[src/rtl/trajectory_stepper.sv]
// Single-missile trajectory stepper: advances a pixel position once per frame tick from a
// x1000 trig pair and launch speed, using sub-pixel accumulators normalised one pixel per cycle.
module trajectory_stepper #(
    parameter int SCREEN_W = 640,
    parameter int SCREEN_H = 480,
    parameter int GRAVITY  = 0,
    parameter int VY_MIN   = -16000
) (
    input  logic        i_clock,
    input  logic        i_reset,
    input  logic        i_launch,
    input  logic [9:0]  i_launch_x,
    input  logic [9:0]  i_launch_y,
    input  logic [3:0]  i_speed,
    input  logic [31:0] i_sin,
    input  logic [31:0] i_cos,
    input  logic        i_step,
    output logic        o_ready,
    output logic        o_in_flight,
    output logic [9:0]  o_pos_x,
    output logic [9:0]  o_pos_y,
    output logic        o_pos_valid,
    output logic        o_done
);

    typedef enum logic [1:0] {StIdle, StFlight, StNorm} state_e;

    localparam logic signed [17:0] K_ONE    = 18'sd1000;
    localparam logic signed [17:0] K_NEG    = -18'sd1000;
    localparam logic signed [17:0] K_GRAV   = 18'(GRAVITY);
    localparam logic signed [17:0] K_VY_MIN = 18'(VY_MIN);
    localparam logic signed [11:0] K_W      = 12'(SCREEN_W);
    localparam logic signed [11:0] K_H      = 12'(SCREEN_H);

    state_e r_state;
    state_e w_state_next;

    logic signed [16:0] r_vx, r_vy;
    logic signed [17:0] r_frac_x, r_frac_y;
    logic signed [11:0] r_px, r_py;
    logic [9:0]         r_pos_x, r_pos_y;
    logic               r_pos_valid, r_done;

    logic signed [31:0] w_vx_full, w_vy_full;
    logic signed [17:0] w_vy_grav;
    logic signed [16:0] w_vy_next;
    logic               w_x_pos, w_x_neg, w_y_pos, w_y_neg;
    logic               w_settled, w_in_bounds;
    logic               w_unused;

    // Trig inputs are bounded to +-1000, so the low 17 bits of the product hold the full value.
    assign w_vx_full = $signed({28'd0, i_speed}) * $signed(i_sin);
    assign w_vy_full = $signed({28'd0, i_speed}) * $signed(i_cos);
    assign w_unused  = ^{w_vx_full[31:17], w_vy_full[31:17]};

    assign w_vy_grav = {r_vy[16], r_vy} - K_GRAV;
    assign w_vy_next = (w_vy_grav < K_VY_MIN) ? K_VY_MIN[16:0] : w_vy_grav[16:0];

    assign w_x_pos     = r_frac_x >= K_ONE;
    assign w_x_neg     = r_frac_x <= K_NEG;
    assign w_y_pos     = r_frac_y >= K_ONE;
    assign w_y_neg     = r_frac_y <= K_NEG;
    assign w_settled   = !(w_x_pos || w_x_neg || w_y_pos || w_y_neg);
    assign w_in_bounds = !r_px[11] && (r_px < K_W) && !r_py[11] && (r_py < K_H);

    always_ff @(posedge i_clock) begin
        if (i_reset) begin
            r_state <= StIdle;
        end else begin
            r_state <= w_state_next;
        end
    end

    always_comb begin
        w_state_next = r_state;
        case (r_state)
            StIdle:   if (i_launch) w_state_next = StFlight;
            StFlight: if (i_step)   w_state_next = StNorm;
            StNorm:   if (w_settled) w_state_next = w_in_bounds ? StFlight : StIdle;
            default:  w_state_next = StIdle;
        endcase
    end

    always_comb begin
        o_ready     = (r_state == StIdle);
        o_in_flight = (r_state == StFlight) || (r_state == StNorm);
    end

    always_ff @(posedge i_clock) begin
        if (i_reset) begin
            r_vx        <= '0;
            r_vy        <= '0;
            r_frac_x    <= '0;
            r_frac_y    <= '0;
            r_px        <= '0;
            r_py        <= '0;
            r_pos_x     <= '0;
            r_pos_y     <= '0;
            r_pos_valid <= 1'b0;
            r_done      <= 1'b0;
        end else begin
            r_pos_valid <= 1'b0;
            r_done      <= 1'b0;
            case (r_state)
                StIdle: begin
                    if (i_launch) begin
                        r_vx     <= w_vx_full[16:0];
                        r_vy     <= w_vy_full[16:0];
                        r_frac_x <= '0;
                        r_frac_y <= '0;
                        r_px     <= {2'b00, i_launch_x};
                        r_py     <= {2'b00, i_launch_y};
                        r_pos_x  <= i_launch_x;
                        r_pos_y  <= i_launch_y;
                    end
                end
                StFlight: begin
                    if (i_step) begin
                        r_frac_x <= r_frac_x + {r_vx[16], r_vx};
                        r_frac_y <= r_frac_y + {r_vy[16], r_vy};
                        r_vy     <= w_vy_next;
                    end
                end
                StNorm: begin
                    if (w_settled) begin
                        if (w_in_bounds) begin
                            r_pos_x     <= r_px[9:0];
                            r_pos_y     <= r_py[9:0];
                            r_pos_valid <= 1'b1;
                        end else begin
                            r_done <= 1'b1;
                        end
                    end else begin
                        // Upward-positive frac_y maps onto downward-growing screen y.
                        if (w_x_pos) begin
                            r_frac_x <= r_frac_x - K_ONE;
                            r_px     <= r_px + 12'sd1;
                        end else if (w_x_neg) begin
                            r_frac_x <= r_frac_x + K_ONE;
                            r_px     <= r_px - 12'sd1;
                        end
                        if (w_y_pos) begin
                            r_frac_y <= r_frac_y - K_ONE;
                            r_py     <= r_py - 12'sd1;
                        end else if (w_y_neg) begin
                            r_frac_y <= r_frac_y + K_ONE;
                            r_py     <= r_py + 12'sd1;
                        end
                    end
                end
                default: ;
            endcase
        end
    end

    assign o_pos_x     = r_pos_x;
    assign o_pos_y     = r_pos_y;
    assign o_pos_valid = r_pos_valid;
    assign o_done      = r_done;

endmodule

[config.mk]
export PLATFORM = ihp-sg13g2
export DESIGN_NAME = trajectory_stepper
export DESIGN_NICKNAME = d
export VERILOG_FILES = /design/src/rtl/trajectory_stepper.sv
export SDC_FILE = /design/constraint.sdc
export NUM_CORES = 1
export LEC_CHECK = 0
export BUFFER_PORTS_ARGS = -buffer_cell sg13g2_buf_4
export CORE_MARGIN = 20
export CORE_UTILIZATION = 30
export CTS_CLUSTER_DIAMETER = 80
export DETAILED_ROUTE_END_ITERATION = 16
export PLACE_DENSITY_LB_ADDON = 0.05
export SLEW_MARGIN = 20
export SYNTH_ARGS = -nofsm -noshare
export SYNTH_HDL_FRONTEND = slang
export SYNTH_SLANG_ARGS = --single-unit
export TNS_END_PERCENT = 10
[constraint.sdc]
create_clock -name i_clock -period 2.7 [get_ports i_clock]
set_clock_uncertainty 0.15 [all_clocks]
set_input_delay 0.27 -clock i_clock [delete_from_list [all_inputs] [get_ports i_clock]]
set_output_delay 0.27 -clock i_clock [all_outputs]
set_load 0.02 [all_outputs]
# Word-level counts from Yosys, hierarchy flattened
# Cells that the tools add are included.
[classes]
n_mul = 2
n_mux = 40
n_lt_le_gt_ge = 7
bitwise = 1
eq_ne = 10
reduce_logical = 22
add_sub_neg = 10
[ops]
columns = ["cell", "n"]
rows = [
  ["$mux W18", 9],
  ["$pmux W18 S3", 2],
  ["$mux W12", 8],
  ["$mul A5 B32 Y17", 2],
  ["$mux W10", 6],
  ["$mux W17", 3],
  ["$pmux W12 S2", 2],
  ["$pmux W10 S2", 2],
  ["$add A18 B11 Y18 const B", 2],
  ["$add A18 B18 Y18", 2],
  ["$ge A18 B11 Y1 const B", 2],
  ["$le A18 B11 Y1 const B", 2],
  ["$sub A18 B11 Y18 const B", 2],
  ["$pmux W17 S2", 1],
  ["$add A12 B2 Y12 const B", 2],
  ["$sub A12 B2 Y12 const B", 2],
  ["$lt A17 B15 Y1 const B", 1],
  ["$reduce_and A4 Y1", 4],
  ["$lt A12 B10 Y1 const B", 1],
  ["$lt A12 B11 Y1 const B", 1],
  ["$ne A2 B2 Y1 const B", 6],
  ["$reduce_and A5 Y1", 2],
  ["$mux W2", 3],
  ["$ne A3 B3 Y1 const B", 2],
  ["14 further kinds", 23],
]
[totals]
wordCells = 103
in_bits = 92
output_inout_bits = 24
ff_bits = 118

# Longest topological paths before layout
# Gate-level depths: netlist (run 1).
[logic_depth]
ltp_word = 7
mapped_depth = 23

# Worst setup path before layout (run 1)
# Ideal clock, no wire load.
[synth_path]
kind = "in2reg"
startpoint = "input i_speed[3]"
endpoint = "register r_vy[16]"
arrival_time_ps = 2604
stages = 22
path_buffers = 5
setup_slack_ps = -182
cell_sequence = "buf_8 > nand3b_1 > a22oi_1 > buf_2 > or2_1 > nand4_1 > buf_2 > xor2_1 > a221oi_1 > nand2b_2 > nand4_1 > nand4_1 > nand3_1 > buf_4 > a221oi_1 > and2_1 > o21ai_1 > buf_4 > a221oi_1 > o21ai_1 > xnor2_1 > o21ai_1"
[synth_between]
elab_chain_cells = 3
[synth_lines]
columns = ["element", "line_no", "text"]
rows = [
  ["start, declared", "14", "input logic [3:0] i_speed,"],
  ["$mul A5 B32 Y17", "53", "assign w_vy_full = $signed({28'd0, i_speed}) * $signed(i_cos);"],
  ["$mux W17", "106", "if (i_launch) begin"],
  ["$pmux W17 S2", "104", "case (r_state)"],
  ["end signal, assigned", "108", "r_vy <= w_vy_full[16:0];"],
  ["end signal, assigned", "121", "r_vy <= w_vy_next;"],
  ["end, declared", "38", "logic signed [16:0] r_vx, r_vy;"],
]
# Every way passes these cells. The select of a mux whose other input is x is not followed.
# A chain may end at the register's enable or synchronous reset.

# Worst setup path in the final report (run 1)
[layout_path]
startpoint = "register r_vy[1]"
endpoint = "register r_frac_y[16]"
[layout_between]
elab_chain_cells = 3
[layout_lines]
columns = ["element", "line_no", "text"]
rows = [
  ["$add A18 B18 Y18", "120", "r_frac_y <= r_frac_y + {r_vy[16], r_vy};"],
  ["$mux W18", "118", "if (i_step) begin"],
  ["$pmux W18 S3", "104", ""],
  ["end signal, assigned", "120", ""],
  ["end signal, assigned", "143", "r_frac_y <= r_frac_y - K_ONE;"],
  ["end signal, assigned", "146", "r_frac_y <= r_frac_y + K_ONE;"],
  ["end, declared", "39", "logic signed [17:0] r_frac_x, r_frac_y;"],
]
# Every way passes these cells. The select of a mux whose other input is x is not followed.

==> impl_metrics.tcl, run 1 <==
set metrics [dict create \
    worstMarginPinSlew_ns 0.3838 \
    regToRegStartpoint "r_vy[1]" \
    synthFlopType "dfrbpq_1" \
    wl_um 57780 \
    r2r_end "r_frac_y[16]" \
    end_kind "register" \
    postRouteAntennaNets 0 \
    rrSetupSlack_ns -0.07 \
    yosysTopAreaCellShare_pct 23.15 \
    critPathMaxFanout 4 \
    drive_gt1_share_pct 7.925 \
    drt-initial-drc-count 594 \
    tritoncts "built" \
    relSlewSlack_pct 84.69 \
    synthesis.area_mm2 0.02498 \
    nets 2734 \
    final-seq-area_mm2 0.005781 \
    taps 0 \
    grt_pass1_vias 15400 \
    finalCritPeriodShare_pct 102.7 \
    min_period_ns 2.774 \
    worstPathArrival_ns 2.79 \
    yosysWarnings 1 \
    vias_per_cell 5.680 \
    die_width_um 328.6 \
    fin_tns_setup_ns -0.4593 \
    root_buffer "buf_16" \
    start_util_pct 30.59 \
    max_cap_viol_count 0 \
    io_pins 116 \
    reg2reg_depth 17 \
    min_path_type "input pin to register" \
    p_leak_uw 3.277 \
    drv_slew 0 \
    cellPowerDensity_mw_per_mm2 264.5 \
    rows 75 \
    clk_latency_ns 0.29 \
    drcViolationCount 0 \
    grt_usage_pct 6.950 \
    wl_per_cell_um 21.80 \
    cts_inserted_buffers 49 \
    synth_top_area_cell "dfrbpq_1" \
    grt_max_degree 17 \
    fin_ws_ns -0.07419 \
    drtPass1Iterations 4 \
    grt_pass1_wl_um 92630 \
    cts.sink_count 118 \
    core_area_mm2 0.08165 \
    gp_congestion 0.4956 \
    peakVddDrop_v 0.009327 \
    hp-start "i_launch_x[4]" \
    ys_types 39 \
    dpl.hpwl_um 46450 \
    path_class "register to register" \
    fp.dieH_um 328.6 \
    holdPathStages 3 \
    fin_area_mm2 0.03113 \
    clk_pin_slew_ns 0.02 \
    vias 15050 \
    htree_num_levels 5 \
    synth_cells 2147 \
    num-fill-cells 5537 \
    cp.required_ns 2.72 \
    violations "max-fanout violations, negative setup slack" \
    num_antenna_cells 0 \
    avgSynthCellArea_um2 11.63 \
    hold_path_end "r_px[4]" \
    port_buffers 85 \
    multi_input_area_mm2 0.01657 \
    grt_remaining_overflow 0 \
    cp-start-kind "register" \
    ys_ff_latch 118 \
    area_growth_pct 24.64 \
    status "complete, but fails checks" \
    yosys-top-cells-area "dfrbpq_1 (23%), nand2_1 (7.6%), nor2_1 (7.4%)" \
    rsz0062_at_grt "true" \
    drv_fanout 1 \
    die-area_mm2 0.1079 \
    clock_path_buffers 3 \
    final_hold_viol_count 0 \
    fmax_mhz 360.5 \
    setup_violations 11 \
    antenna_found_initial 0 \
    dpl_cell_area_mm2 0.02841 \
    synth-seq-area-share_pct 23.15 \
]
## layer usage
| layer | vias up | GRT usage, % | routed length (um) | part of all wire [%] |
|---|---|---|---|---|
| Metal5 | - | 0 | 0 | 0 |
| Metal4 | 0 | 0.01581 | 1082 | 1.9 |
| Metal3 | 176 | 11.80 | 26880 | 47 |
| Metal2 | 6682 | 16.42 | 29820 | 52 |
| Metal1 | 8195 | - | - | - |
## final cells by class
type	instances	area share, %
multi-input cells	1699	53.21
flip-flops and latches	118	18.57
repair buffers	587	16.95
clock buffers	49	7.139
tie cells	118	2.751
inverters	69	1.212
clock inverters	10	0.1748
## flip-flops by register name, summed over array words and instances (netlist names), 2 cells and up
signal,count
o_pos_x,10
o_pos_y,10
r_frac_x,18
r_frac_y,18
r_px,12
r_py,12
r_state,2
r_vx,17
r_vy,17
## worst max-delay path by stage
stage                     from           end  slack (ns)
floorplan           i_speed[1]      r_vy[14]       -0.11
global placement    i_speed[2]      r_vy[14]       -0.41
detailed placement  i_speed[2]      r_vy[16]       -0.47
CTS                   i_cos[1]      r_vy[14]       -0.06
global route          i_cos[1]      r_vy[14]       -0.33
finish                 r_vy[1]  r_frac_y[16]       -0.07
## critical path: stages (launching register included)
cell and delay, ns:
dfrbpq_1 0.21, a22oi_1 0.09, or3_1 0.19, a21oi_1 0.11
a221oi_1 0.08, o21ai_1 0.15, a221oi_1 0.14, o21ai_1 0.18
and4_1 0.19, a221oi_1 0.06, a221oi_1 0.24, o21ai_1 0.11
a21oi_1 0.16, a21oi_1 0.09, o21ai_1 0.17, nor2b_1 0.16
mux2_1 0.17, nand2_1 0.03
## where the power goes
part	internal [uW]	switching (uW)
logic	903	1130
registers	2570	113
clock network	2630	881
## through the flow
stage / std cells / power, uW / hold slack [ns] / setup WS (ns) / utilization [%]
4_1_cts: 2645 / 8301 / 0.009297 / -0.05503 / 37.98
6_report: 2650 / 8234 / 0.03979 / -0.07419 / 38.13
3_3_place_gp: 2554 / 4688 / 0.1449 / -0.4123 / 34.80
3_5_place_dp: 2554 / 4703 / 0.1497 / -0.4696 / 34.80
2_1_floorplan: 2264 / 4107 / 0.1386 / -0.1061 / -
5_1_grt: 2650 / 8659 / 0.001024 / -0.3284 / 38.13
## cells by family (layout without fill, tap and decap cells)
| family | after synthesis | after routing | share of synthesized area, % |
|---|---|---|---|
| XOR/XNOR | 174 | 174 | 10.11 |
| other | 1 | 118 | 0.02906 |
| multiplexers | 19 | 19 | 1.380 |
| AND/OR/NAND/NOR | 962 | 962 | 32.62 |
| flip-flops | 118 | 118 | 23.15 |
| buffers and inverters | 329 | 715 | 10.74 |
| AO/OA/AOI/OAI | 544 | 544 | 21.98 |
## what timing repair did
item | 4_1_cts | 5_1_grt
hold buffers | 1 | 0
setup buffers | 31 | 6
gates resized for setup | 11 | 15
endpoints found under the hold margin | 2 | 0
setup endpoints to repair | 10 | 25
pin swaps | 28 | 23
## Yosys cell counts (30+ instances only)
cell type / instances
a21o_1: 42
and2_1: 67
nand2b_1: 66
nand2_1: 261
nor3_1: 82
nor2_1: 256
buf_1: 210
nand3_1: 53
a22oi_1: 94
nand4_1: 34
dfrbpq_1: 118
inv_1: 68
or2_1: 32
o21ai_1: 185
xnor2_1: 123
a221oi_1: 40
nor2b_1: 30
a21oi_1: 180
xor2_1: 51
## layout by cell type, fill, tap and decap left out, types with 40 or more instances in the layout
| cell type | n |
|---|---|
| buf_1 | 452 |
| nand2_1 | 258 |
| nor2_1 | 255 |
| o21ai_1 | 185 |
| a21oi_1 | 175 |
| xnor2_1 | 123 |
| dfrbpq_1 | 118 |
| tiehi | 118 |
| a22oi_1 | 94 |
| buf_4 | 83 |
| nor3_1 | 80 |
| inv_1 | 78 |
| and2_1 | 67 |
| nand2b_1 | 66 |
| nand3_1 | 53 |
| buf_16 | 52 |
| xor2_1 | 51 |
| a21o_1 | 42 |
| a221oi_1 | 40 |
No activity file was read; power rests on OpenSTA's default activity.
==> inputs of run 2 (changes only) <==
--- a/config.mk
+++ b/config.mk
@@ -11,6 +11,7 @@
 export CTS_CLUSTER_DIAMETER = 80
 export DETAILED_ROUTE_END_ITERATION = 16
 export PLACE_DENSITY_LB_ADDON = 0.05
+export REMOVE_ABC_BUFFERS = 1
 export SLEW_MARGIN = 20
 export SYNTH_ARGS = -nofsm -noshare
 export SYNTH_HDL_FRONTEND = slang
==> run 2 against run 1 <==
Effect of this change: register-to-register slack worse by 0.02 ns; flip-flop and latch count did not move; non-clock buffer count is 12 higher; maximum frequency is 0.82% lower; the flow still finishes with violations (max-fanout violations, negative setup slack); hold slack about the same; wire length rose by 1.6%; cell count increased by 0.45%; largest cell class unchanged; sequential power hardly changed; critical endpoint unchanged; critical path depth is 3 higher; first-iteration DRC count up 8.8%; die area unchanged; largest power group unchanged; global-route usage is 0.12 points higher.
==> impl_metrics.tcl, run 2 (synthesis results as in run 1) <==
set metrics [dict create \
    postRouteAntennaNets 0 \
    clk_pin_slew_ns 0.02 \
    relSlewSlack_pct 85.93 \
    wl_um 58730 \
    worstMarginPinSlew_ns 0.3528 \
    core_area_mm2 0.08165 \
    fin_area_mm2 0.03119 \
    path_class "register to register" \
    grt_pass1_vias 15260 \
    gp_congestion 0.4935 \
    grt_pass1_wl_um 93360 \
    taps 0 \
    min_period_ns 2.797 \
    drv_slew 0 \
    cpPeakStageDelay_ns 0.24 \
    status "complete, but fails checks" \
    final_util_pct 38.20 \
    min_path_type "input pin to register" \
    final_hold_viol_count 0 \
    htree_num_levels 5 \
    end_kind "register" \
    place_ws_ns -0.4530 \
    violations "max-fanout violations, negative setup slack" \
    drv_fanout 1 \
    cts_inserted_buffers 49 \
    dpl.hpwl_um 47160 \
    critPathMaxFanout 4 \
    vias 15120 \
    max_cap_viol_count 0 \
    cts.sink_count 118 \
    finalCritPeriodShare_pct 103.6 \
    cellPowerDensity_mw_per_mm2 264.6 \
    crit_slowest_cell "a221oi_1" \
    clock_path_buffers 3 \
    dpl_cell_area_mm2 0.02833 \
    final_common_cell "buf_1" \
    vias_per_cell 5.681 \
    fin_tns_setup_ns -0.3740 \
    reg_top3 "r_frac_x: 18 flops, r_frac_y: 18 flops" \
    cp-start-kind "register" \
    crit_chain "a22oi_1, or3_1, nand3_1, buf_1, a221oi_1, buf_2, o21ai_1, a221oi_1, o21ai_1, nor2b_2, buf_2, a221oi_1, a221oi_1, o21ai_1, a21oi_2, a21oi_2, o21ai_1, nor2b_2, mux2_1, nand2_1" \
    clk_latency_ns 0.29 \
    fp.dieH_um 328.6 \
    root_buffer "buf_16" \
    drtPass1Iterations 4 \
    drive_gt1_share_pct 8.565 \
    tritoncts "built" \
    die_width_um 328.6 \
    rsz0062_at_grt "true" \
    cp.required_ns 2.72 \
    start_util_pct 30.59 \
    peakVddDrop_v 0.01107 \
    die-area_mm2 0.1079 \
    fin_ws_ns -0.09710 \
    drt-initial-drc-count 646 \
    grt_usage_pct 7.066 \
    area_growth_pct 24.85 \
    wl_per_cell_um 22.06 \
    crit_family "compound AO/OA/AOI/OAI gates" \
    rows 75 \
    antenna_found_initial 0 \
    grt_max_degree 17 \
    nets 2746 \
    drcViolationCount 0 \
    port_buffers 85 \
    grt_remaining_overflow 0 \
    p_leak_uw 3.276 \
    setup_violations 7 \
    crit_buf_inv 3 \
    io_pins 116 \
    layout_common_cells "buf_1 (455), nand2_1 (259), nor2_1 (255), o21ai_1 (185), a21oi_1 (173)" \
    worstPathArrival_ns 2.82 \
    fmax_mhz 357.5 \
    num_antenna_cells 0 \
]
==> run 2: changes by cell type in the layout (fill, tap and decap cells not counted), moves of 3 or more <==
cell and change:
buf_1 +3, buf_2 +11, nor3_1 -3, nor3_2 +3
==> run 2: path summary, 6_finish.rpt <==
kind	startpoint	end	slack, ns	cells after the start
setup reg to reg	r_vy[1]	r_frac_y[16]	-0.1	20
hold / removal	i_launch_x[4]	r_px[4]	0.04	3
hold reg to reg	o_pos_y[1]	o_pos_y[1]	0.15	2
setup / recovery	r_vy[1]	r_frac_y[16]	-0.1	20
==> run 2: stage by stage <==
| step | hold WS [ns] | instances | power, uW |
|---|---|---|---|
| 2_1_floorplan | 0.1386 | 2004 | 3912 |
| 6_report | 0.04016 | 2662 | 8252 |
| 3_3_place_gp | 0.1455 | 2553 | 4675 |
| 5_1_grt | 0.005038 | 2662 | 8668 |
| 3_5_place_dp | 0.1492 | 2553 | 4691 |
| 4_1_cts | 0.001603 | 2663 | 8314 |
==> run 2: metal layers <==
metal	GRT usage, %	routed length [um]	up-vias
Metal5	0	0	-
Metal4	0.003953	1180	0
Metal1	-	-	8220
Metal3	11.95	27090	202
Metal2	16.77	30460	6702
==> run 2: cell type report <==
cell class,count,area (um^2)
clock buffers,49,2223
clock inverters,10,54.43
fillers,5523,50460
inverters,69,379.2
multi-input cells,1699,16600
flip-flops and latches,118,5784
tie cells,118,856.4
repair buffers,599,5289
==> run 2: timing repair <==
| action | 4_1_cts | 5_1_grt |
|---|---|---|
| setup endpoints to repair | 13 | 30 |
| hold buffers | 1 | 0 |
| endpoints found under the hold margin | 4 | 0 |
| gates resized for setup | 25 | 15 |
| pin swaps | 37 | 31 |
| cloned | 0 | 0 |
| setup buffers | 50 | 3 |
==> run 2: power breakdown <==
| group | internal (uW) | switching (uW) | total (uW) |
|---|---|---|---|
| Sequential | 2570 | 112 | 2680 |
| Clock | 2630 | 887 | 3520 |
| Combinational | 900 | 1140 | 2040 |
| Total | 6110 | 2140 | 8250 |
==> run 2: worst reg2reg max path, delay by kind of cell, from the launching register on <==
kind            cells  stage delay [ns]
buf+inv             3             0.29
simple gates        5             0.47
mux                 1             0.13
compound gates     11             1.43
flops               1             0.19
==> inputs of run 3 (changes only) <==
--- a/config.mk
+++ b/config.mk
@@ -5,11 +5,11 @@
 export SDC_FILE = /design/constraint.sdc
 export NUM_CORES = 1
 export LEC_CHECK = 0
-export BUFFER_PORTS_ARGS = -buffer_cell sg13g2_buf_4
 export CORE_MARGIN = 20
 export CORE_UTILIZATION = 30
 export CTS_CLUSTER_DIAMETER = 80
 export DETAILED_ROUTE_END_ITERATION = 16
+export DONT_BUFFER_PORTS = 1
 export PLACE_DENSITY_LB_ADDON = 0.05
 export REMOVE_ABC_BUFFERS = 1
 export SLEW_MARGIN = 20
==> run 3 against run 2 <==
Effect of this change: sequential share of layout area is 1.5 points higher; critical endpoint is now r_vy[14]; non-clock buffer count is 264 lower; the run ends with negative hold slack, max-fanout violations unresolved; highest routed layer unchanged; flip-flop and latch count stayed put; core utilization is 2.9 points lower; largest cell class unchanged; clock power hardly changed; global-route usage is 0.13 points lower; hold slack worse by 0.11 ns; first-iteration DRC count is 19% lower; maximum frequency is 3.7% higher; sequential power hardly changed; largest power group unchanged; power is 2.7% lower.
==> impl_metrics.tcl, run 3 (synthesis results as in run 1) <==
set metrics [dict create \
    status "complete, but fails checks" \
    violations "negative hold slack, max-fanout violations" \
    drive_gt1_share_pct 4.545 \
    power_switching_share_pct 25.28 \
    rsz0062_at_grt "true" \
    p_leak_uw 3.411 \
    final_hold_viol_count 36 \
    grt_pass1_wl_um 90680 \
    p_seq_share_pct 33.7 \
    reg2reg_depth 17 \
    grt_usage_pct 6.936 \
    die-area_mm2 0.1079 \
    wl_per_cell_um 24.12 \
    clock_path_buffers 3 \
    worstPathArrival_ns 2.70 \
    min_path_type "input pin to register" \
    crit_start "i_speed[2]" \
    port_buffers 0 \
    dpl_cell_area_mm2 0.02547 \
    critPathMaxFanout 82 \
    drv_fanout 1 \
    root_buffer "buf_16" \
    p_comb_share_pct 22.4 \
    fin_ws_ns 0.003094 \
    taps 0 \
    reg_top3 "r_frac_x: 18 flops, r_frac_y: 18 flops" \
    drt-initial-drc-count 524 \
    path_class "input pin to register" \
    worstMarginPinSlew_ns 0.3402 \
    clk_latency_ns 0.29 \
    final_util_pct 35.26 \
    grt_max_degree 83 \
    final_common_cell "buf_1" \
    cts.sink_count 118 \
    cellPowerDensity_mw_per_mm2 278.9 \
    min_period_ns 2.697 \
    cp-endpoint "r_vy[14]" \
    holdPathStages 1 \
    switchingPower_uw 2030 \
    die_width_um 328.6 \
    start_util_pct 30.59 \
    layout_common_cells "buf_1 (269), nand2_1 (258), nor2_1 (251), o21ai_1 (185), a21oi_1 (175)" \
    peakVddDrop_v 0.004895 \
    rows 75 \
    cp.required_ns 2.70 \
    num_antenna_cells 0 \
    drv_slew 0 \
    place_ws_ns -0.3900 \
    relSlewSlack_pct 86.43 \
    area_growth_pct 15.26 \
    dpl.hpwl_um 42570 \
    regToRegStartpoint "r_vy[1]" \
    drtPass1Iterations 4 \
    p_int_uw 5997 \
    holdWs_ns -0.07062 \
    postRouteAntennaNets 0 \
    setup_violations 0 \
    vias 14320 \
    fmax_mhz 370.8 \
    p_clk_share_pct 43.9 \
    clk_pin_slew_ns 0.02 \
    htree_num_levels 5 \
    antenna_found_initial 1 \
    num-fill-cells 5556 \
    gp_congestion 0.4910 \
    cpPeakStageDelay_ns 0.19 \
    grt_pass1_vias 14600 \
    tritoncts "built" \
    rrSetupSlack_ns 0.05 \
    vias_per_cell 5.972 \
    nets 2482 \
    fp.dieH_um 328.6 \
    end_kind "register" \
    crit_chain "and2_1, a22oi_1, buf_2, nand2_2, nand4_1, buf_2, buf_8, xnor2_1, a22oi_1, buf_1, o21ai_1, nand3_1, nand4_1, nand3_1, a221oi_1, and2_1, o21ai_1, buf_2, mux2_1, nand4_1, xnor2_1, a221oi_1" \
    cp-start-kind "input pin" \
    drcViolationCount 0 \
    fin_area_mm2 0.02879 \
    max_cap_viol_count 0 \
    core_area_mm2 0.08165 \
    wl_um 57840 \
    cts_inserted_buffers 49 \
    crit_slowest_cell "a221oi_1" \
    grt_remaining_overflow 0 \
    r2r_end "r_frac_y[17]" \
    finalCritPeriodShare_pct 99.89 \
    io_pins 116 \
]
==> run 3: layout make-up <==
class / instances / area (um^2) / area share (%)
inverter: 69 / 377.4 / 1.311
tie: 118 / 856.4 / 2.975
clock buffer: 49 / 2223 / 7.720
clock inverter: 10 / 54.43 / 0.1891
timing repair buffer: 335 / 2889 / 10.03
sequential: 118 / 5781 / 20.08
multi-input combinational: 1699 / 16610 / 57.69
==> run 3: power groups by stage <==
stage | Combinational [uW] | Clock [uW] | Sequential (uW)
2_1_floorplan | 1220 | 0 | 2690
3_3_place_gp | 1690 | 0 | 2720
3_5_place_dp | 1700 | 0 | 2720
4_1_cts | 1790 | 3580 | 2710
5_1_grt | 2040 | 3680 | 2720
6_report | 1800 | 3530 | 2700
==> run 3: critical path, delay by kind of cell <==
family,cells,cell delay (ns)
compound gates,6,0.71
xor+xnor,2,0.21
buf+inv,5,0.53
mux,1,0.13
simple gates,8,0.81
==> run 3: worst min path at each step <==
stage,from,to
final,i_reset,r_frac_y[15]
after global routing,i_launch_x[7],r_px[7]
after CTS,i_launch_x[7],r_px[7]
after detailed placement,r_vy[5],r_vy[5]
after global placement,r_vy[5],r_vy[5]
after floorplan,r_frac_y[9],r_frac_y[9]
==> run 3: timing repair <==
action	4_1_cts	5_1_grt
setup endpoints to repair	4	42
setup buffers	25	4
pin swaps	15	26
hold buffers	42	0
endpoints found under the hold margin	27	0
resized for setup	2	31
==> run 3: per-layer routing <==
| metal | wire [um] | vias to the layer above | global-route usage (%) |
|---|---|---|---|
| Metal5 | 0 | - | 0 |
| Metal2 | 28660 | 6433 | 15.69 |
| Metal3 | 28200 | 207 | 12.32 |
| Metal4 | 973 | 0 | 0.02372 |
| Metal1 | - | 7682 | - |
==> run 3: per-stage QoR <==
step           setup TNS, ns  hold WS (ns)  total power [uW]  std cells
3_5_place_dp          -3.119        0.1656              4418       2266
5_1_grt               -3.682      0.003876              8440       2398
2_1_floorplan         -2.651        0.1386              3912       2004
4_1_cts            -0.008653      0.002373              8080       2392
3_3_place_gp          -2.157        0.1634              4411       2266
6_report                   0      -0.07062              8031       2398
